This run uses the ASAP7 PDK with modified .lib files. The gates' delay, capacitance and power values were changed, so the results differ from those of the original ASAP7. The other PDK files (.lef, .gds, wire RC) are unchanged.

===== src/rtl/hazard_detection_unit.sv =====
// Load-use stall, operand forwarding and flush control for a five-stage pipeline.
// Define HAZARD_FORWARD_EN to enable forwarding; otherwise every RAW hazard in EX/MEM stalls.
module hazard_detection_unit (
    input  logic       clk,
    input  logic       rst_n,
    input  logic       rs1use_ID,
    input  logic       rs2_use_ID,
    input  logic [1:0] hazard_optype_ID,
    input  logic [4:0] rs1_ID,
    input  logic [4:0] rs2_ID,
    input  logic [4:0] rd_ID,
    input  logic       Branch_ID,
    output logic [1:0] forward_ctrl_A,
    output logic [1:0] forward_ctrl_B,
    output logic       forward_ctrl_ls,
    output logic       PC_EN_IF,
    output logic       reg_FD_EN,
    output logic       reg_FD_flush,
    output logic       reg_DE_flush
);

    localparam logic [1:0] OP_NONE  = 2'b00;
    localparam logic [1:0] OP_ALU   = 2'b01;
    localparam logic [1:0] OP_LOAD  = 2'b10;
    localparam logic [1:0] OP_STORE = 2'b11;

    // A stage produces a value for rs only if it writes a nonzero register that matches.
    function automatic logic writes_reg(input logic [1:0] op, input logic [4:0] rd,
                                        input logic [4:0] rs);
        return (rs != 5'd0) && (rd == rs) && ((op == OP_ALU) || (op == OP_LOAD));
    endfunction

    logic [1:0] ex_op_r;
    logic [4:0] ex_rd_r;
    logic [1:0] mem_op_r;
    logic [4:0] mem_rd_r;
    logic       stall_s;
    logic [1:0] fwd_a_s;
    logic [1:0] fwd_b_s;
    logic       fwd_ls_s;

`ifdef HAZARD_FORWARD_EN
    logic [4:0] ex_rs2_r;

    function automatic logic [1:0] fwd_sel(input logic use_rs, input logic [4:0] rs,
                                           input logic [1:0] ex_op, input logic [4:0] ex_rd,
                                           input logic [1:0] mem_op, input logic [4:0] mem_rd);
        logic [1:0] sel;
        if (!use_rs) begin
            sel = 2'b00;
        end else if ((ex_op == OP_ALU) && writes_reg(ex_op, ex_rd, rs)) begin
            sel = 2'b01;
        end else if ((mem_op == OP_ALU) && writes_reg(mem_op, mem_rd, rs)) begin
            sel = 2'b10;
        end else if ((mem_op == OP_LOAD) && writes_reg(mem_op, mem_rd, rs)) begin
            sel = 2'b11;
        end else begin
            sel = 2'b00;
        end
        return sel;
    endfunction

    // Store-data register kept for the EX-stage load-to-store forward.
    always_ff @(posedge clk or negedge rst_n) begin
        if (!rst_n) begin
            ex_rs2_r <= 5'd0;
        end else begin
            ex_rs2_r <= rs2_ID;
        end
    end

    // Only a load still in EX forces a stall; a store's data operand waits for MEM forwarding.
    always_comb begin
        stall_s  = 1'b0;
        fwd_a_s  = 2'b00;
        fwd_b_s  = 2'b00;
        fwd_ls_s = 1'b0;
        if (ex_op_r == OP_LOAD) begin
            stall_s = (rs1use_ID && writes_reg(ex_op_r, ex_rd_r, rs1_ID)) ||
                      (rs2_use_ID && (hazard_optype_ID != OP_STORE) &&
                       writes_reg(ex_op_r, ex_rd_r, rs2_ID));
        end else begin
            stall_s = 1'b0;
        end
        fwd_a_s  = fwd_sel(rs1use_ID, rs1_ID, ex_op_r, ex_rd_r, mem_op_r, mem_rd_r);
        fwd_b_s  = fwd_sel(rs2_use_ID, rs2_ID, ex_op_r, ex_rd_r, mem_op_r, mem_rd_r);
        fwd_ls_s = (ex_op_r == OP_STORE) && (mem_op_r == OP_LOAD) &&
                   (mem_rd_r == ex_rs2_r) && (ex_rs2_r != 5'd0);
    end
`else
    // Without forwarding any pending writer in EX or MEM stalls the consumer, stores included.
    always_comb begin
        stall_s  = 1'b0;
        fwd_a_s  = 2'b00;
        fwd_b_s  = 2'b00;
        fwd_ls_s = 1'b0;
        if (rs1use_ID && (writes_reg(ex_op_r, ex_rd_r, rs1_ID) ||
                          writes_reg(mem_op_r, mem_rd_r, rs1_ID))) begin
            stall_s = 1'b1;
        end else if (rs2_use_ID && (writes_reg(ex_op_r, ex_rd_r, rs2_ID) ||
                                    writes_reg(mem_op_r, mem_rd_r, rs2_ID))) begin
            stall_s = 1'b1;
        end else begin
            stall_s = 1'b0;
        end
    end
`endif

    // Shadow pipeline: a stalled ID instruction enters EX as a bubble.
    always_ff @(posedge clk or negedge rst_n) begin
        if (!rst_n) begin
            ex_op_r  <= OP_NONE;
            ex_rd_r  <= 5'd0;
            mem_op_r <= OP_NONE;
            mem_rd_r <= 5'd0;
        end else begin
            mem_op_r <= ex_op_r;
            mem_rd_r <= ex_rd_r;
            ex_op_r  <= stall_s ? OP_NONE : hazard_optype_ID;
            ex_rd_r  <= rd_ID;
        end
    end

    // Branch flush is held off while operands are stale and while in reset.
    always_comb begin
        forward_ctrl_A  = fwd_a_s;
        forward_ctrl_B  = fwd_b_s;
        forward_ctrl_ls = fwd_ls_s;
        PC_EN_IF        = ~stall_s;
        reg_FD_EN       = ~stall_s;
        reg_DE_flush    = stall_s;
        reg_FD_flush    = Branch_ID & ~stall_s & rst_n;
    end

endmodule


===== config.mk =====
export PLATFORM = asap7
export DESIGN_NAME = hazard_detection_unit
export DESIGN_NICKNAME = d
export VERILOG_FILES = /design/src/rtl/hazard_detection_unit.sv
export SDC_FILE = /design/constraint.sdc
export NUM_CORES = 1
export LEC_CHECK = 0
export ABC_CLOCK_PERIOD_IN_PS = 375
export BUFFER_PORTS_ARGS = -buffer_cell BUFx2_ASAP7_75t_R
export CELL_PAD_IN_SITES_DETAIL_PLACEMENT = 0
export CELL_PAD_IN_SITES_GLOBAL_PLACEMENT = 1
export CORE_ASPECT_RATIO = 0.8
export CORE_MARGIN = 1.2
export CORE_UTILIZATION = 36
export CORNER = WC
export CTS_CLUSTER_SIZE = 28
export DETAILED_ROUTE_END_ITERATION = 12
export GPL_TIMING_DRIVEN = 0
export PLACE_DENSITY_LB_ADDON = 0.1
export SYNTH_ARGS = -nofsm -noshare
export SYNTH_HDL_FRONTEND = slang
export SYNTH_SLANG_ARGS = --single-unit
export WC_NLDM_LIB_FILES = /design/modified/asap7sc7p5t_AO_RVT_SS_nldm_211120.lib /design/modified/asap7sc7p5t_INVBUF_RVT_SS_nldm_220122.lib /design/modified/asap7sc7p5t_OA_RVT_SS_nldm_211120.lib /design/modified/asap7sc7p5t_SIMPLE_RVT_SS_nldm_211120.lib /design/modified/asap7sc7p5t_SEQ_RVT_SS_nldm_220123.lib

===== constraint.sdc =====
# times in ps, capacitances in fF
create_clock -name clk -period 375 [get_ports clk]
set_clock_uncertainty 15 [all_clocks]
set_input_delay 56.25 -clock clk [delete_from_list [all_inputs] [get_ports clk]]
set_output_delay 56.25 -clock clk [all_outputs]
set_load 0.5 [all_outputs]

===== asap7_excerpts/config.mk =====
# Excerpt of asap7/config.mk
# The design's config.mk overrides what is set with ?=.
export DONT_USE_CELLS          = *x1p*_ASAP7* *xp*_ASAP7*
export DONT_USE_CELLS          += SDF* ICG*
export MIN_ROUTING_LAYER       ?= M2
export MIN_CLK_ROUTING_LAYER   ?= M4
export MAX_ROUTING_LAYER       ?= M7

===== asap7_excerpts/tech.lef =====
# Excerpt of asap7/lef/asap7_tech_1x_201209.lef
LAYER M2
  TYPE ROUTING ;
  DIRECTION HORIZONTAL ;
  WIDTH 0.018 ;
  PITCH 0.045 0.036 ;
END M2
LAYER M3
  TYPE ROUTING ;
  DIRECTION VERTICAL ;
  PITCH 0.036 ;
  WIDTH 0.018 ;
END M3
LAYER M4
  TYPE ROUTING ;
  DIRECTION HORIZONTAL ;
  PITCH 0.048 ;
  WIDTH 0.024 ;
END M4
LAYER M5
  TYPE ROUTING ;
  DIRECTION VERTICAL ;
  PITCH 0.048 ;
  WIDTH 0.024 ;
END M5
LAYER M6
  TYPE ROUTING ;
  DIRECTION HORIZONTAL ;
  PITCH 0.064 ;
  WIDTH 0.032 ;
END M6
LAYER M7
  TYPE ROUTING ;
  DIRECTION VERTICAL ;
  PITCH 0.064 ;
  WIDTH 0.032 ;
  TYPE ROUTING ;
  DIRECTION VERTICAL ;
END M7
# Excerpt of asap7/lef/asap7sc7p5t_28_R_1x_220121a.lef
SITE asap7sc7p5t
  CLASS CORE ;
  SIZE 0.054 BY 0.270 ;
END asap7sc7p5t

===== asap7_excerpts/setRC.tcl =====
# Excerpt of asap7/setRC.tcl
# Resistance in kohm and capacitance in fF, per um of wire. Final timing uses extracted values instead.
set_layer_rc -layer M2 -resistance 4.62311E-02 -capacitance 1.84542E-01
set_layer_rc -layer M3 -resistance 3.63251E-02 -capacitance 1.53955E-01
set_layer_rc -layer M4 -resistance 2.03083E-02 -capacitance 1.89434E-01
set_layer_rc -layer M5 -resistance 1.93005E-02 -capacitance 1.71593E-01
set_layer_rc -layer M6 -resistance 1.18619E-02 -capacitance 1.76146E-01
set_layer_rc -layer M7 -resistance 1.25311E-02 -capacitance 1.47030E-01
set_wire_rc -signal -resistance 3.23151E-02 -capacitance 1.73323E-01
set_wire_rc -clock -resistance 5.13971E-02 -capacitance 1.44549E-01

===== asap7_excerpts/modified/cells.lib =====
/* modified .lib (not the original values) */
/* An excerpt, not the whole library; the values are the modified ones that the flow read. It holds,
   for a selection of cell families, the type with the most total area after synthesis (run 1). It
   also covers part of the worst setup path after layout (run 1). Some of that path's arcs have
   their delay table, with only the index points near the path's slews and loads. Where several
   tables fit an arc's edges, the slowest sets its delay; tables that set no delay on this path are
   left out. The other tables are samples, cut to their first index points. All files have the units
   and conditions of the first. Other cells, attributes and tables are omitted. */
/* /design/modified/asap7sc7p5t_AO_RVT_SS_nldm_211120.lib (modified) */
library (asap7sc7p5t_AO_RVT_SS_nldm_211120) {
  delay_model : table_lookup;
  capacitive_load_unit (1,ff);
  leakage_power_unit : "1pW";
  time_unit : "1ps";
  voltage_unit : "1V";
  nom_voltage : 0.63;
  lu_table_template (delay_template_7x7_x1) {
    variable_1 : input_net_transition;
    variable_2 : total_output_net_capacitance;
  }
  power_lut_template (power_template_7x7_x1) {
    variable_1 : input_transition_time;
    variable_2 : total_output_net_capacitance;
  }
  cell (AOI221x1_ASAP7_75t_R) {
    area : 0.20412;
    leakage_power () {
      value : 906.081;
    }
    pin (Y) {
      direction : output;
      function : "(!A1 * !B1 * !C) + (!A1 * !B2 * !C) + (!A2 * !B1 * !C) + (!A2 * !B2 * !C)";
      internal_power () {
        related_pin : "C";
        when : "(!A1 * !A2 * !B1 * !B2)";
        rise_power (power_template_7x7_x1) {
          index_1 ("5, 10, 20");
          index_2 ("0.72, 1.44");
          values ( \
            "0.131263, 0.132678", \
            "0.1303, 0.130796", \
            "0.127185, 0.129409" \
          );
        }
      }
    }
    pin (A1) {
      direction : input;
      capacitance : 0.763421;
      rise_capacitance : 0.752211;
      fall_capacitance : 0.763421;
    }
    pin (A2) {
      direction : input;
      capacitance : 0.721427;
      rise_capacitance : 0.717797;
      fall_capacitance : 0.721427;
    }
    pin (B1) {
      direction : input;
      capacitance : 0.764585;
      rise_capacitance : 0.756859;
      fall_capacitance : 0.764585;
    }
    pin (B2) {
      direction : input;
      capacitance : 0.727477;
      rise_capacitance : 0.724768;
      fall_capacitance : 0.727477;
    }
    pin (C) {
      direction : input;
      capacitance : 0.759458;
      rise_capacitance : 0.759458;
      fall_capacitance : 0.757882;
    }
  }
  cell (AOI22x1_ASAP7_75t_R) {
    area : 0.1458;
    pin (Y) {
      direction : output;
      function : "(!A1 * !B1) + (!A1 * !B2) + (!A2 * !B1) + (!A2 * !B2)";
      timing () {
        related_pin : "B1";
        timing_sense : negative_unate;
        timing_type : combinational;
        when : "(!A1 * !A2 * B2)";
        cell_fall (delay_template_7x7_x1) {
          index_1 ("20, 40, 80, 160");
          index_2 ("0.72, 1.44");
          values ( \
            "20.0596, 23.9183", \
            "25.1764, 29.7154", \
            "32.671, 38.5213", \
            "43.5385, 51.0642" \
          );
        }
      }
    }
    pin (A1) {
      direction : input;
      capacitance : 0.91852;
      rise_capacitance : 0.91852;
      fall_capacitance : 0.906347;
    }
    pin (A2) {
      direction : input;
      capacitance : 1.04354;
      rise_capacitance : 1.04354;
      fall_capacitance : 1.04313;
    }
    pin (B1) {
      direction : input;
      capacitance : 0.838049;
      rise_capacitance : 0.838049;
      fall_capacitance : 0.835373;
    }
    pin (B2) {
      direction : input;
      capacitance : 0.965666;
      rise_capacitance : 0.956728;
      fall_capacitance : 0.965666;
    }
  }
}
/* /design/modified/asap7sc7p5t_INVBUF_RVT_SS_nldm_220122.lib (modified) */
library (asap7sc7p5t_INVBUF_RVT_SS_nldm_211120) {
  lu_table_template (delay_template_7x7_x1) {
    variable_1 : input_net_transition;
    variable_2 : total_output_net_capacitance;
  }
  cell (BUFx2_ASAP7_75t_R) {
    area : 0.0729;
    leakage_power () {
      value : 1338.99;
    }
    pin (Y) {
      direction : output;
      function : "A";
    }
    pin (A) {
      direction : input;
      capacitance : 0.531825;
      rise_capacitance : 0.531825;
      fall_capacitance : 0.531694;
    }
  }
  cell (BUFx3_ASAP7_75t_R) {
    area : 0.08748;
    pin (Y) {
      direction : output;
      function : "A";
      timing () {
        related_pin : "A";
        timing_sense : positive_unate;
        timing_type : combinational;
        cell_fall (delay_template_7x7_x1) {
          index_1 ("5, 10, 20, 40, 80");
          index_2 ("1.44, 2.88");
          values ( \
            "19.3591, 21.9867", \
            "20.617, 23.2584", \
            "23.4674, 26.1115", \
            "28.8906, 31.5146", \
            "37.1544, 40.0301" \
          );
        }
      }
    }
    pin (A) {
      direction : input;
      capacitance : 0.617092;
      rise_capacitance : 0.617039;
      fall_capacitance : 0.617092;
    }
  }
  cell (INVx1_ASAP7_75t_R) {
    area : 0.04374;
    leakage_power () {
      value : 367.722;
    }
    pin (Y) {
      direction : output;
      function : "!A";
      timing () {
        related_pin : "A";
        timing_sense : negative_unate;
        timing_type : combinational;
        cell_rise (delay_template_7x7_x1) {
          index_1 ("5, 10, 20");
          index_2 ("0.72, 1.44, 2.88");
          values ( \
            "11.029, 16.2319, 26.5054", \
            "12.9931, 18.2319, 28.5171", \
            "16.8831, 22.232, 32.5403" \
          );
        }
      }
    }
    pin (A) {
      direction : input;
      capacitance : 0.792909;
      rise_capacitance : 0.792909;
      fall_capacitance : 0.792013;
    }
  }
}
/* /design/modified/asap7sc7p5t_OA_RVT_SS_nldm_211120.lib (modified) */
library (asap7sc7p5t_OA_RVT_SS_nldm_211120) {
  lu_table_template (delay_template_7x7_x1) {
    variable_1 : input_net_transition;
    variable_2 : total_output_net_capacitance;
  }
  cell (OA21x2_ASAP7_75t_R) {
    area : 0.10206;
    leakage_power () {
      value : 1846.8;
    }
    pin (Y) {
      direction : output;
      function : "(A1 * B) + (A2 * B)";
      timing () {
        related_pin : "A1";
        timing_sense : positive_unate;
        timing_type : combinational;
        cell_rise (delay_template_7x7_x1) {
          index_1 ("5, 10");
          index_2 ("1.44, 2.88");
          values ( \
            "31.7072, 37.7995", \
            "33.3148, 39.4155" \
          );
        }
      }
    }
    pin (A1) {
      direction : input;
      capacitance : 0.502745;
      rise_capacitance : 0.498164;
      fall_capacitance : 0.502745;
    }
    pin (A2) {
      direction : input;
      capacitance : 0.532066;
      rise_capacitance : 0.532066;
      fall_capacitance : 0.531302;
    }
    pin (B) {
      direction : input;
      capacitance : 0.520976;
      rise_capacitance : 0.520976;
      fall_capacitance : 0.515036;
    }
  }
}
/* /design/modified/asap7sc7p5t_SIMPLE_RVT_SS_nldm_211120.lib (modified) */
library (asap7sc7p5t_SIMPLE_RVT_SS_nldm_211120) {
  lu_table_template (delay_template_7x7_x1) {
    variable_1 : input_net_transition;
    variable_2 : total_output_net_capacitance;
  }
  power_lut_template (power_template_7x7_x1) {
    variable_1 : input_transition_time;
    variable_2 : total_output_net_capacitance;
  }
  cell (AND4x1_ASAP7_75t_R) {
    area : 0.10206;
    leakage_power () {
      value : 719.368;
    }
    pin (Y) {
      direction : output;
      function : "(A * B * C * D)";
      timing () {
        related_pin : "A";
        timing_sense : positive_unate;
        timing_type : combinational;
        cell_rise (delay_template_7x7_x1) {
          index_1 ("10, 20");
          index_2 ("0.72, 1.44");
          values ( \
            "31.3725, 36.4357", \
            "33.2031, 38.2708" \
          );
        }
      }
    }
    pin (A) {
      direction : input;
      capacitance : 0.619428;
      rise_capacitance : 0.618691;
      fall_capacitance : 0.619428;
    }
    pin (B) {
      direction : input;
      capacitance : 0.572254;
      rise_capacitance : 0.572254;
      fall_capacitance : 0.562388;
    }
    pin (C) {
      direction : input;
      capacitance : 0.568186;
      rise_capacitance : 0.568186;
      fall_capacitance : 0.556604;
    }
    pin (D) {
      direction : input;
      capacitance : 0.589659;
      rise_capacitance : 0.589659;
      fall_capacitance : 0.576578;
    }
  }
  cell (NAND2x1_ASAP7_75t_R) {
    area : 0.08748;
    leakage_power () {
      value : 642.537;
    }
    pin (Y) {
      direction : output;
      function : "(!A) + (!B)";
      timing () {
        related_pin : "A";
        timing_sense : negative_unate;
        timing_type : combinational;
        cell_rise (delay_template_7x7_x1) {
          index_1 ("5, 10");
          index_2 ("0.72, 1.44, 2.88");
          values ( \
            "12.8318, 16.9005, 24.8667", \
            "14.2412, 18.345, 26.3441" \
          );
        }
      }
    }
    pin (A) {
      direction : input;
      capacitance : 1.32261;
      rise_capacitance : 1.32261;
      fall_capacitance : 1.27616;
    }
    pin (B) {
      direction : input;
      capacitance : 1.32195;
      rise_capacitance : 1.32182;
      fall_capacitance : 1.32195;
    }
  }
  cell (OR4x1_ASAP7_75t_R) {
    area : 0.10206;
    leakage_power () {
      value : 712.736;
    }
    pin (Y) {
      direction : output;
      function : "(A) + (B) + (C) + (D)";
      timing () {
        related_pin : "A";
        timing_sense : positive_unate;
        timing_type : combinational;
        cell_rise (delay_template_7x7_x1) {
          index_1 ("5, 10, 20");
          index_2 ("0.72, 1.44, 2.88");
          values ( \
            "13.9199, 17.4436, 24.1942", \
            "15.2731, 18.7974, 25.5848", \
            "17.8262, 21.3579, 28.0668" \
          );
        }
      }
    }
    pin (A) {
      direction : input;
      capacitance : 0.753424;
      rise_capacitance : 0.753424;
      fall_capacitance : 0.749591;
    }
    pin (B) {
      direction : input;
      capacitance : 0.693437;
      rise_capacitance : 0.684734;
      fall_capacitance : 0.693437;
    }
    pin (C) {
      direction : input;
      capacitance : 0.68796;
      rise_capacitance : 0.677208;
      fall_capacitance : 0.68796;
    }
    pin (D) {
      direction : input;
      capacitance : 0.713927;
      rise_capacitance : 0.700796;
      fall_capacitance : 0.713927;
    }
  }
  cell (TIEHIx1_ASAP7_75t_R) {
    area : 0.04374;
    leakage_power () {
      value : 0.598116;
    }
    pin (H) {
      direction : output;
      function : "1";
    }
  }
  cell (XOR2x2_ASAP7_75t_R) {
    area : 0.16038;
    leakage_power () {
      value : 2699.05;
    }
    pin (Y) {
      direction : output;
      function : "(A * !B) + (!A * B)";
      timing () {
        related_pin : "B";
        timing_sense : negative_unate;
        timing_type : combinational;
        when : "A";
        cell_rise (delay_template_7x7_x1) {
          index_1 ("40, 80");
          index_2 ("1.44, 2.88");
          values ( \
            "61.132, 67.2179", \
            "71.2348, 77.3054" \
          );
        }
      }
      internal_power () {
        related_pin : "B";
        when : "!A";
        rise_power (power_template_7x7_x1) {
          index_1 ("5, 10");
          index_2 ("1.44, 2.88");
          values ( \
            "0.200367, 0.206496", \
            "0.199137, 0.205019" \
          );
        }
      }
    }
    pin (A) {
      direction : input;
      capacitance : 0.940453;
      rise_capacitance : 0.869693;
      fall_capacitance : 0.940453;
    }
    pin (B) {
      direction : input;
      capacitance : 1.00028;
      rise_capacitance : 1.00028;
      fall_capacitance : 0.991399;
    }
  }
}
/* /design/modified/asap7sc7p5t_SEQ_RVT_SS_nldm_220123.lib (modified) */
library (asap7sc7p5t_SEQ_RVT_SS_nldm_220123) {
  lu_table_template (delay_template_7x7) {
    variable_1 : input_net_transition;
    variable_2 : total_output_net_capacitance;
  }
  power_lut_template (passive_power_template_7x1) {
    variable_1 : input_transition_time;
  }
  cell (DFFASRHQNx1_ASAP7_75t_R) {
    area : 0.37908;
    leakage_power () {
      value : 2122.33;
    }
    pin (QN) {
      direction : output;
      function : "IQN";
      timing () {
        related_pin : "CLK";
        timing_sense : non_unate;
        timing_type : rising_edge;
        cell_fall (delay_template_7x7) {
          index_1 ("10, 20, 40");
          index_2 ("1.44, 2.88");
          values ( \
            "106.2, 122.67", \
            "110.466, 126.942", \
            "118.475, 134.963" \
          );
        }
      }
    }
    pin (CLK) {
      direction : input;
      capacitance : 0.516439;
      rise_capacitance : 0.516439;
      fall_capacitance : 0.515741;
      internal_power () {
        when : "(!D * !RESETN * !SETN * !QN)";
        rise_power (passive_power_template_7x1) {
          index_1 ("5, 10, 20");
          values ( \
            "0.191041, 0.189626, 0.187385" \
          );
        }
      }
    }
    pin (D) {
      direction : input;
      capacitance : 0.628095;
      rise_capacitance : 0.628095;
      fall_capacitance : 0.620815;
    }
    pin (RESETN) {
      direction : input;
      capacitance : 0.83779;
      rise_capacitance : 0.83779;
      fall_capacitance : 0.834269;
    }
    pin (SETN) {
      direction : input;
      capacitance : 1.22143;
      rise_capacitance : 1.22143;
      fall_capacitance : 1.22082;
    }
    ff (IQN,IQNN) {
      clear : "!SETN";
      clocked_on : "CLK";
      next_state : "!D";
      preset : "!RESETN";
    }
  }
}

(results with the modified .lib)
**Word-level counts from Yosys, hierarchy flattened**

Cells that the tools add are included.

- Register bits: 14
- Bits of input ports: 22
- Output and inout port bits: 9
- Word-level logic and storage cells: 34

- Equality and inequality tests: 8
- Mux-type cells: 3
- Bitwise logic cells: 3
- Reductions and logical operators: 16

Operators with widths:

| kind | count |
|---|---|
| $eq A5 B5 Y1 | 4 |
| $logic_and A1 B1 Y1 | 10 |
| $reduce_bool A5 Y1 | 2 |
| $eq A2 B1 Y1 const B | 2 |
| $eq A2 B2 Y1 const B | 2 |
| $logic_or A1 B1 Y1 | 4 |
| $and A1 B1 Y1 | 2 |
| $mux W1 | 2 |
| $mux W2 | 1 |
| $not A1 Y1 | 1 |

**Logic depth before layout (Yosys ltp)**

Gate-level depths: netlist (run 1).

- Word-level depth: 10
- Gate-level depth with buffers: 5
- Mapped depth without buffers: 4

**Worst setup path before layout (run 1)**

OpenSTA, ideal clock, no wires.

- Path type: reg-to-output
- Start: reg ex_rd_r[2]
- End: out reg_FD_EN
- Arrival: 322.0 ps
- Data required time: 303.8 ps
- Slack: -18.3 ps
- Cell stages (with the launch flop): 6
- Path buffers: 1
- Path through: DFFASRHQNx1 -> XOR2x2 -> AND4x1 -> AO22x2 -> AOI22x1 -> BUFx2

- Longest elaborated chain between the ends: 8

Ends and longest elaborated chain:

| item | RTL line | RTL |
|---|---|---|
| from (decl) | 34 | `logic [4:0] ex_rd_r;` |
| from (signal assigned) | 120 | `ex_rd_r <= rd_ID;` |
| $eq A5 B5 Y1 | 30 | `return (rs != 5'd0) && (rd == rs) && ((op == OP_ALU) \|\| (op == OP_LOAD));` |
| $logic_and A1 B1 Y1 (2 in a row) | 30 |  |
| $logic_or A1 B1 Y1 | 100 | `end else if (rs2_use_ID && (writes_reg(ex_op_r, ex_rd_r, rs2_ID) \|\|` |
| $logic_and A1 B1 Y1 | 100 |  |
| $mux W1 | 100 |  |
| $mux W1 (*) | 97 | `if (rs1use_ID && (writes_reg(ex_op_r, ex_rd_r, rs1_ID) \|\|` |
| $not A1 Y1 (*) | -- |  |
| to (decl) | 17 | `output logic reg_FD_EN,` |

Mark *: on every way between the ends. The rest lies on a longest branch, timed or not.

**Final worst setup path (run 1)**

- Start: reg mem_rd_r[1]
- End: out reg_FD_EN

- Longest elaborated chain between the ends: 8

Ends and longest elaborated chain:

| item | RTL line | RTL |
|---|---|---|
| from (decl) | 36 | `logic [4:0] mem_rd_r;` |
| from (signal assigned) | 118 | `mem_rd_r <= ex_rd_r;` |
| $eq A5 B5 Y1 | 30 |  |
| $logic_and A1 B1 Y1 (2 in a row) | 30 |  |
| $logic_or A1 B1 Y1 | 100 |  |
| $logic_and A1 B1 Y1 | 100 |  |
| $mux W1 | 100 |  |
| $mux W1 (*) | 97 |  |
| $not A1 Y1 (*) | 130 | `reg_FD_EN = ~stall_s;` |

Marked as above.

**Cells and area after synthesis (run 1), for the excerpt's cell types**

Cells by type:

| cell type | count | total area (um^2) |
|---|---|---|
| DFFASRHQNx1 | 14 | 5.307 |
| XOR2x2 | 16 | 2.566 |
| AOI221x1 | 3 | 0.612 |
| BUFx2 | 6 | 0.437 |
| AND4x1 | 4 | 0.408 |
| INVx1 | 9 | 0.394 |
| OA21x2 | 2 | 0.204 |
| OR4x1 | 2 | 0.204 |
| AOI22x1 | 1 | 0.146 |
| NAND2x1 | 1 | 0.087 |
| TIEHIx1 | 1 | 0.044 |
| types not in the excerpt (4) | 14 | 1.881 |
| all cells | 73 | 12.291 |

**Worst setup path after layout (run 1), arc by arc**

Extracted parasitics: loads include the wires, and delays are computed at the effective capacitance, not at the whole load.

- Path type: reg-to-output
- Clock arrival at the launching flip-flop: 49.3 ps

Arc by arc:

| cell type | arc | edges | wire delay to the input (ps) | input slew (ps) | output load (fF) | cell delay (ps) |
|---|---|---|---|---|---|---|
| DFFASRHQNx1 | CLK to QN | rise to fall | 0.0 | 34.4 | 2.50 | 128.2 |
| XOR2x2 | B to Y | fall to rise | 0.4 | 66.0 | 0.83 | 65.1 |
| AND4x1 | A to Y | rise to rise | 0.1 | 16.9 | 0.68 | 32.3 |
| AO22x2 | B2 to Y | rise to rise | 0.1 | 17.1 | 3.41 | 50.6 |
| AOI22x1 | B1 to Y | rise to fall | 0.6 | 40.3 | 1.38 | 29.4 |
| BUFx3 | A to Y | fall to fall | 0.1 | 37.5 | 0.63 | 26.7 |
| BUFx3 | A to Y | fall to fall | 0.0 | 8.3 | 0.69 | 18.8 |

- Arrival: 401.8 ps
- Data required time: 303.8 ps
- Slack: -98.0 ps

(results with the modified .lib)
==> results of run 1 <==
-- registers in the layout, indices dropped and copies added (netlist names) --
| signal | flops |
|---|---|
| mem_rd_r | 5 |
| mem_op_r | 2 |
| ex_rd_r | 5 |
| ex_op_r | 2 |
-- worst reg2reg max path, stage by stage, from the launching register on --
cell and delay (ps):
DFFASRHQNx1_ASAP7_75t_R 120, BUFx3_ASAP7_75t_R 32, XOR2x2_ASAP7_75t_R 39, AND2x2_ASAP7_75t_R 23, AO22x2_ASAP7_75t_R 56, BUFx2_ASAP7_75t_R 31, AOI221x1_ASAP7_75t_R 26
-- routing by layer --
metal,part of all wire,vias to the layer above,wire (um)
M3,0.44,53,101
M7,0,-,0
M5,0.070,0,16
M1,-,343,-
M2,0.38,437,87
M6,0,0,0
M4,0.10,18,23
-- worst max-delay path by stage --
stage                      from        end  slack, ps  cells after the start
CTS                 mem_rd_r[1]  reg_FD_EN       -103                      6
global placement     ex_rd_r[2]  reg_FD_EN        -51                      6
finish              mem_rd_r[1]  reg_FD_EN        -98                      6
global route        mem_rd_r[1]  reg_FD_EN       -109                      6
detailed placement   ex_rd_r[2]  reg_FD_EN        -53                      6
floorplan            ex_rd_r[0]  reg_FD_EN        -15                      5
-- power breakdown --
part           internal, W  switching (W)  leakage [nW]  total [W]
registers        0.0000264     0.00000112          18.5  0.0000275
clock network   0.00000921      0.0000125          3.35  0.0000217
logic            0.0000161      0.0000101          93.5  0.0000263
total            0.0000517      0.0000237           115  0.0000755
-- repair_timing --
action	in CTS	in global routing
hold buffers	12	0
setup endpoints to repair	4	6
resized for setup	3	0
pin swaps	9	7
endpoints found under the hold margin	19	0
setup buffers	9	2
-- Yosys cell counts (all sizes together) --
| cell type | instances | area, um^2 |
|---|---|---|
| XOR2 | 22 | 3.616 |
| DFFASRHQN | 14 | 5.307 |
| INV | 9 | 0.3937 |
| BUF | 6 | 0.4374 |
| AND2 | 4 | 0.3499 |
| AND4 | 4 | 0.4082 |
| AO22 | 3 | 0.4374 |
| AOI221 | 3 | 0.6124 |
| OA21 | 2 | 0.2041 |
| OR4 | 2 | 0.2041 |
| AOI22 | 1 | 0.1458 |
| NAND2 | 1 | 0.08748 |
| TIEHI | 1 | 0.04374 |
| TIELO | 1 | 0.04374 |
-- stage by stage --
step / area [um^2] / utilization / setup TNS, ps / hold slack, ps
global placement: 15.91 / 0.5051 / -163.6 / 40.00
floorplan: 13.03 / - / -22.76 / 8.483
global route: 18.06 / 0.5736 / -430.2 / 8.773
CTS: 17.90 / 0.5685 / -370.5 / 9.791
finish: 18.06 / 0.5736 / -364.5 / 10.46
detailed placement: 15.91 / 0.5051 / -173.2 / 40.11
-- logic make-up (layout without fill, tap and decap cells) --
kind of cell,after synthesis,after routing,synth area share
AND/OR/NAND/NOR,11,11,0.08541
buffers and inverters,15,67,0.06762
other,2,19,0.007117
AO/OA/AOI/OAI,9,9,0.1139
XOR/XNOR,22,22,0.2942
flip-flops,14,14,0.4318
-- cell type report --
type                            instances  area share
Multi-Input combinational cell         42      0.3358
Timing Repair Buffer                   48      0.2010
Buffer                                  6     0.02502
Inverter                                9     0.02179
Tap cell                               36     0.05811
Clock buffer                            4     0.01856
Tie cell                               19     0.04600
Sequential cell                        14      0.2938
==> summary.md, run 1 <==
Root buffer cell: BUFx2_ASAP7_75t_R. The element type at the critical path start is a flop. After legalization and detailed placement, the total HPWL measured 186.8 um. At the pin with the least slew margin, the transition time is 85.38 ps.

The kind of capture point of the worst setup path was a primary output. After clock tree synthesis, the clock-pin slew on the worst setup and hold paths is 34 ps. The slowest stage of the critical path belongs to the cell DFFASRHQNx1_ASAP7_75t_R.

The logs give 0.3903 for the starting density of the core and 12.29 um^2 for the area of the mapped netlist. Relative to the synthesized area, the layout overhead comes to 46.97%. The per-cell via count in the routed design was 4.781; the setup slack of the most critical reg-to-reg path was -4 ps. The run gives 0 as the final number of max-transition violations.

For the area occupied by multi-input gates, the log shows 6.065 um^2. The first-pass GRT wire length was 369 um; the share of the cycle needed by the critical path after routing was 1.261. The die boundary height was 7.626 um.

The count of H-tree levels built during CTS is 1, and the worst max-slew margin expressed relative to the limit is 0.7332. Path type of the worst setup path: flop to primary output. The first routing iteration left 5 violations. The tools report the number of failing hold endpoints at the final stage as 0. Entering global routing, the biggest net connects 15 pins. The tools report the capture endpoint of the worst hold path as ex_op_r[1]. The setup slack of the critical path after layout was -98.04 ps; the cell depth of the worst hold path was 3.

0 antenna diodes ended up in the layout. The tools report the data arrival time of the worst path as 402 ps. The logs give 15 for the number of distinct library cells after synthesis and 68.12 um^2 for the die area. The count of cells in the finished layout, fillers not included, comes to 178. Across all layers, the routed design uses 851 vias. After global routing, the most crowded layer is M2. The tools report the worst setup slack after placement as -53.20 ps. On the worst path, the slowest cell contributes a delay of 128 ps. Routability-driven placement finished with a final weighted congestion of 0.5052. The min-delay analysis places its worst path in the category input port to flop. The worst path needs 473.0 ps of the cycle, external delays included. Overall power consumption after layout is estimated at 0.00007548 W. Pin placement for this block handled 31 I/O pins. The number of nets with antenna violations after detailed routing was 0; the fraction of layout cells with a size suffix above 1 was 0.5845. For the TritonCTS buffer count, the log shows 3. The die is 8.932 um wide.

After synthesis the netlist holds a flip-flop and latch count of 14. The number of standard cells after synthesis came out at 73. The critical path goes through XOR2x2, AND4x1, AO22x2, AOI22x1, BUFx3, BUFx3. The run finished, with violations left. The run gives 2 as the first-pass iteration count of the detailed router. The worst hold path begins at hazard_optype_ID[1]. Across the run, the number of max-cap violations was 0. The count of standard-cell rows came out at 18.

The maximum count of clock buffers along a single path was 2; the cell total after placement was 151. Setup repair after global routing could not meet its margin everywhere. Power spread over the standard cell area amounts to 4178 mW/mm^2. The count of final setup violators is 6, and the global-route M2 utilization is 0.08497. For the final net count, the log shows 165. During placement, the flow inserted port buffers numbering 25. Achievable frequency: 2.114 GHz.

The checks that failed: negative setup slack. For the worst-skew pair, the clock arrives at the later sink with an insertion delay of 49 ps. Leaving out fill and tap cells, the most frequent cell in the layout is BUFx2_ASAP7_75t_R. The run gives 0.4318 as the sequential-to-total area share from yosys stat.

Number of cells traversed by the worst register-to-register path: 6. Across the VDD grid, the largest voltage drop is 1.225 mV. The top cell types in the final layout, fill and taps aside, are BUFx2_ASAP7_75t_R, XOR2x2_ASAP7_75t_R, DFFASRHQNx1_ASAP7_75t_R, TIEHIx1_ASAP7_75t_R, BUFx3_ASAP7_75t_R. TritonCTS built the clock tree. M3 track demand over resource: 0.08462.

Clock sink count: 14. The M4 usage in global routing came out at 0.03224. The tools report the number of synthesis warnings as 1. The highest net fanout along the worst path is 4.

The critical path buffer and inverter count came out at 2. In this run the critical register-to-register path is launched from mem_rd_r[4]. The total detailed-routing wirelength was 229 um; the average cell area after synthesis was 0.1684 um^2.

Most numerous cell on the critical path: BUFx3_ASAP7_75t_R. STA puts the critical path data required time at 304 ps. Across the whole layout, storage elements account for 5.307 um^2. After detailed routing, the average wire length per cell comes to 1.287 um. In this design, the largest share of critical-path delay is due to flip-flops.

The tools report the aggregate global-route resource usage as 0.04451. The tools report the overall overflow remaining after global route as 0. The tools report the number of inserted filler cells in the final layout as 176. For this run, design rule violations remaining after detail routing come to 0. The tools report the reg-to-reg critical path endpoint as ex_op_r[1]. The placeable core region is 31.49 um^2, and the number of global-route vias before repair is 831. For the cell leakage power, the log shows 115.4 nW.
Power figures use the tool's default switching activity.
==> inputs of run 2 (changes only) <==
ABC_AREA = 1   (was unset)
ABC_CLOCK_PERIOD_IN_PS = 580   (was 375)
CAP_MARGIN = 5   (was unset)
CORE_UTILIZATION = 40   (was 36)
clock period = 580 ps   (was 375 ps; I/O delays follow)
(results with the modified .lib)
==> run 2 against run 1 <==
Wire length decreased by 12%. Clock power fell by 48%. Combinational power down 42%. Largest cell class unchanged. Largest power group unchanged. Die area decreased by 5.8%. Final area down 9.7%. Core utilization is 0.12 points lower. First-iteration DRC count did not move. The run now ends clean. Sequential share of layout area grew 3.2 points. Power is 40% lower. Cell count shrank 11%. Synthesized cell count rose by 8.2%.
==> summary.md, run 2 <==
The flow ran to the end, and the final reports show no timing, DRC or antenna violations. The share of synthesized flip-flops with an asynchronous set or reset came out at 1.000 (unchanged). Leaving out fill and tap cells, the most frequent cell in the layout is BUFx2_ASAP7_75t_R. The final period demand of the worst path was 517.5 ps; the area added between synthesis and finish was 30.11%. The largest net degree at the start of global routing came out at 16 (+1). The logs give 1.932 GHz for the achievable frequency and 202 um (-12%) for the total detailed-routing wirelength. The TritonCTS buffer count came out at 3 (unchanged). The fraction of layout cells with a size suffix above 1 was 0.5403 (-0.04418); the area of the mapped netlist was 12.54 um^2 (+2.0%).

Leaving out fill and tap cells, the most frequent cells in the layout are BUFx2_ASAP7_75t_R, DFFASRHQNx1_ASAP7_75t_R, TIEHIx1_ASAP7_75t_R. The highest net fanout along the worst path was 4 (unchanged); the total of hold buffers inserted after clock tree synthesis was 0 (-12). Summed over all instances, the cell type with the most area after synthesis is DFFASRHQNx1_ASAP7_75t_R. The worst setup path is captured at a primary output. The number of synthesis warnings was 1 (unchanged); the clock latency on the worst-skew pair was 49 ps (about the same). The detailed-route DRC error count is 0 (unchanged). The share of the cycle needed by the critical path after routing works out to 0.8922.

The die area was 64.14 um^2 (-5.8%); the M4 wire length was 26 um (+13%). The routed length per instance was 1.278 um (-0.62%); the detailed-placement wirelength estimate was 182.5 um (-2.3%). The most used flip-flop cell after synthesis was DFFASRHQNx1_ASAP7_75t_R. The critical path goes through XOR2x2, AND2x2, AND3x1, OAI21x1, AND2x4, BUFx2, BUFx2. The post-cts resize count is 0 (-3). The worst setup path is of the flop to primary output kind. The overall overflow remaining after global route was 0 (unchanged). Setup repair after global routing left no endpoint under its margin. The global placement routability congestion was 0.4923 (-2.6%). The tools report the final antenna diode count as 0 (unchanged). For the worst setup slack after placement, the log shows 123.7 ps (+176.9 ps). The tools report the data required time at the worst endpoint as 478 ps (+174 ps). The clock sink count is 14 (unchanged). Count of H-tree levels built during CTS: 1 (unchanged). The die boundary height is 7.407 um (-2.9%), and the post-synthesis sequential element count is 14 (unchanged). For the sequential-to-total area share from yosys stat, the log shows 0.4233 (-0.008535). The tightest min-delay check is of the input port to flop type.

Max capacitance violation total: 0 (unchanged). The tools report the setup TNS as 0 ps (+364.5 ps). The most frequent cell after synthesis is DFFASRHQNx1_ASAP7_75t_R.

For the final number of max-transition violations, the log shows 0 (unchanged). The worst max-slew margin expressed relative to the limit is 0.6923 (-0.04090), and the power density over the cells is 2758 mW/mm^2 (-34%). The logs give 31 (unchanged) for the number of primary I/O pins and 186 (+5.7%) for the number of inserted filler cells in the final layout. The number of distinct library cells after synthesis was 15 (unchanged). The logs give 0 (-9) for the post-CTS repair timing setup buffer count and 77 um (-24%) for the amount of wire on M3 after detailed routing. The run gives 2 (unchanged) as the maximum count of clock buffers along a single path.

Signal routing reaches up to M5. Ranked by instance count, the synthesized netlist is headed by DFFASRHQNx1_ASAP7_75t_R, AND2x2_ASAP7_75t_R, XOR2x1_ASAP7_75t_R, XOR2x2_ASAP7_75t_R, INVx1_ASAP7_75t_R. The most numerous cell on the critical path is BUFx2_ASAP7_75t_R.

The average cell area after synthesis was 0.1587 um^2 (-5.7%); the final net count was 148 (-10%). The worst setup path is launched from a flop. The post-detailed-placement cell area is 16.10 um^2 (+1.2%), and the setup slack of the critical path after layout is 62.50 ps (+160.5 ps).

The family with the most delay on the worst path was flip-flops. The number of nets with antenna violations after detailed routing is 0 (unchanged), and the placeable core region is 28.50 um^2 (-9.5%). The logs give 0 (-6) for the count of final setup violators and 0.04314 (-0.001365) for the aggregate global-route resource usage. The number of standard cells after synthesis was 79 (+8.2%). In the final layout, the registers with the most flip-flops are ex_rd_r x5, mem_rd_r x5. The data arrival time of the worst path is 416 ps (+14 ps), and the count of port buffers added during placement is 25 (unchanged). The logs give 0.4399 (+0.04963) for the starting density of the core and 3 (+1) for the first-pass iteration count of the detailed router. Overall via count from detail_route: 741 (-13%). The peak supply drop was 0.6298 mV (-49%); the post-route standard cell area excluding fillers was 16.32 um^2 (-9.7%).

The logs give 332 um (-10%) for the first-pass GRT wire length and 0 (unchanged) for the number of failing hold endpoints at the final stage. The area share of the largest cell type after synthesis came out at 0.4233 (-0.008535). The first-iteration detailed-routing DRC count was 5 (unchanged); the clock input transition at the sequential cells of the worst setup and hold paths was 33 ps (-2 ps). The logs give 17 (-1) for the count of standard-cell rows and 749 (-9.9%) for the number of global-route vias before repair.

The slew at the pin closest to its max-slew limit works out to 98.47 ps (+13.09 ps). Cell leakage power: 102.5 nW (-11%). The floorplan die width came out at 8.659 um (-3.1%). The sum of routed wire segments on M2 is 84 um (-3.4%). Per-cell via count in the routed design: 4.690 (-1.9%). Clock tree synthesis selected as its root buffer the cell BUFx2_ASAP7_75t_R. The delay of the slowest critical-path stage works out to 140 ps (+12 ps).

In the post-synthesis netlist, the biggest area contributors are DFFASRHQNx1_ASAP7_75t_R, XOR2x1_ASAP7_75t_R, XOR2x2_ASAP7_75t_R, AND2x2_ASAP7_75t_R, AND3x2_ASAP7_75t_R. The critical path buffer and inverter count is 2 (unchanged). TritonCTS built the clock tree. Cell with the largest stage delay on the worst path: DFFASRHQNx1_ASAP7_75t_R.
==> run 2: cell count changes in the layout (fill, tap and decap cells not counted), sizes merged <==
| cell | before | now |
|---|---|---|
| INV | 9 | 8 |
| BUF | 58 | 34 |
| AND3 | 0 | 7 |
| AND2 | 4 | 14 |
| NAND2 | 1 | 0 |
| AND4 | 4 | 0 |
| AOI221 | 3 | 0 |
| AO22 | 3 | 0 |
| AOI22 | 1 | 0 |
| OAI21 | 0 | 2 |
==> run 2: area by class of cell <==
class / instances / area (um^2) / area share
multi-input cells: 49 / 6.299 / 0.3861
flip-flops and latches: 14 / 5.307 / 0.3253
repair buffers: 25 / 1.823 / 0.1117
well taps: 34 / 0.9914 / 0.06077
tie cells: 19 / 0.8311 / 0.05094
plain buffers: 6 / 0.4374 / 0.02681
inverters: 8 / 0.4082 / 0.02502
clock buffers: 3 / 0.2187 / 0.01340
==> run 2: cells by family (layout without fill, tap and decap cells) <==
group | count (synthesis) | after routing | synth area share
XOR/XNOR | 22 | 22 | 0.2942
other | 2 | 19 | 0.006977
flip-flops | 14 | 14 | 0.4233
AND/OR/NAND/NOR | 23 | 23 | 0.1733
buffers and inverters | 14 | 42 | 0.06744
AO/OA/AOI/OAI | 4 | 4 | 0.03488
==> run 2: metal layers <==
layer	GRT usage	up-vias
M3	0.07150	44
M5	0.02436	0
M6	0	0
M1	-	292
M2	0.08952	390
M7	0	-
M4	0.02960	15
==> run 2: final timing paths <==
check / from / end / slack (ps) / cells after the start
worst max-delay path: ex_rd_r[4] / reg_FD_EN / 62 / 7
worst min-delay path: rd_ID[4] / ex_rd_r[4] / 10 / 1
worst max register to register: ex_rd_r[1] / ex_op_r[1] / 208 / 5
worst min register to register: ex_op_r[0] / mem_op_r[0] / 81 / 1
max in group asynchronous: rst_n / mem_rd_r[1] / 508 / 1
min in group asynchronous: rst_n / ex_rd_r[4] / 11 / 1
==> run 2: report_power, final <==
group           total, W  switching, W  internal (W)
combinational  0.0000152    0.00000536    0.00000980
sequential     0.0000185    0.00000143     0.0000171
clock          0.0000112    0.00000745    0.00000377
total          0.0000450     0.0000142     0.0000307
==> run 2: per-stage QoR <==
step,util,hold slack (ps),cells,total power [W]
floorplan,-,39.23,96,0.00003003
global placement,0.5647,70.79,155,0.00003413
detailed placement,0.5647,70.87,155,0.00003422
CTS,0.5724,9.903,158,0.00004523
global route,0.5724,6.675,158,0.00004682
finish,0.5724,9.666,158,0.00004500
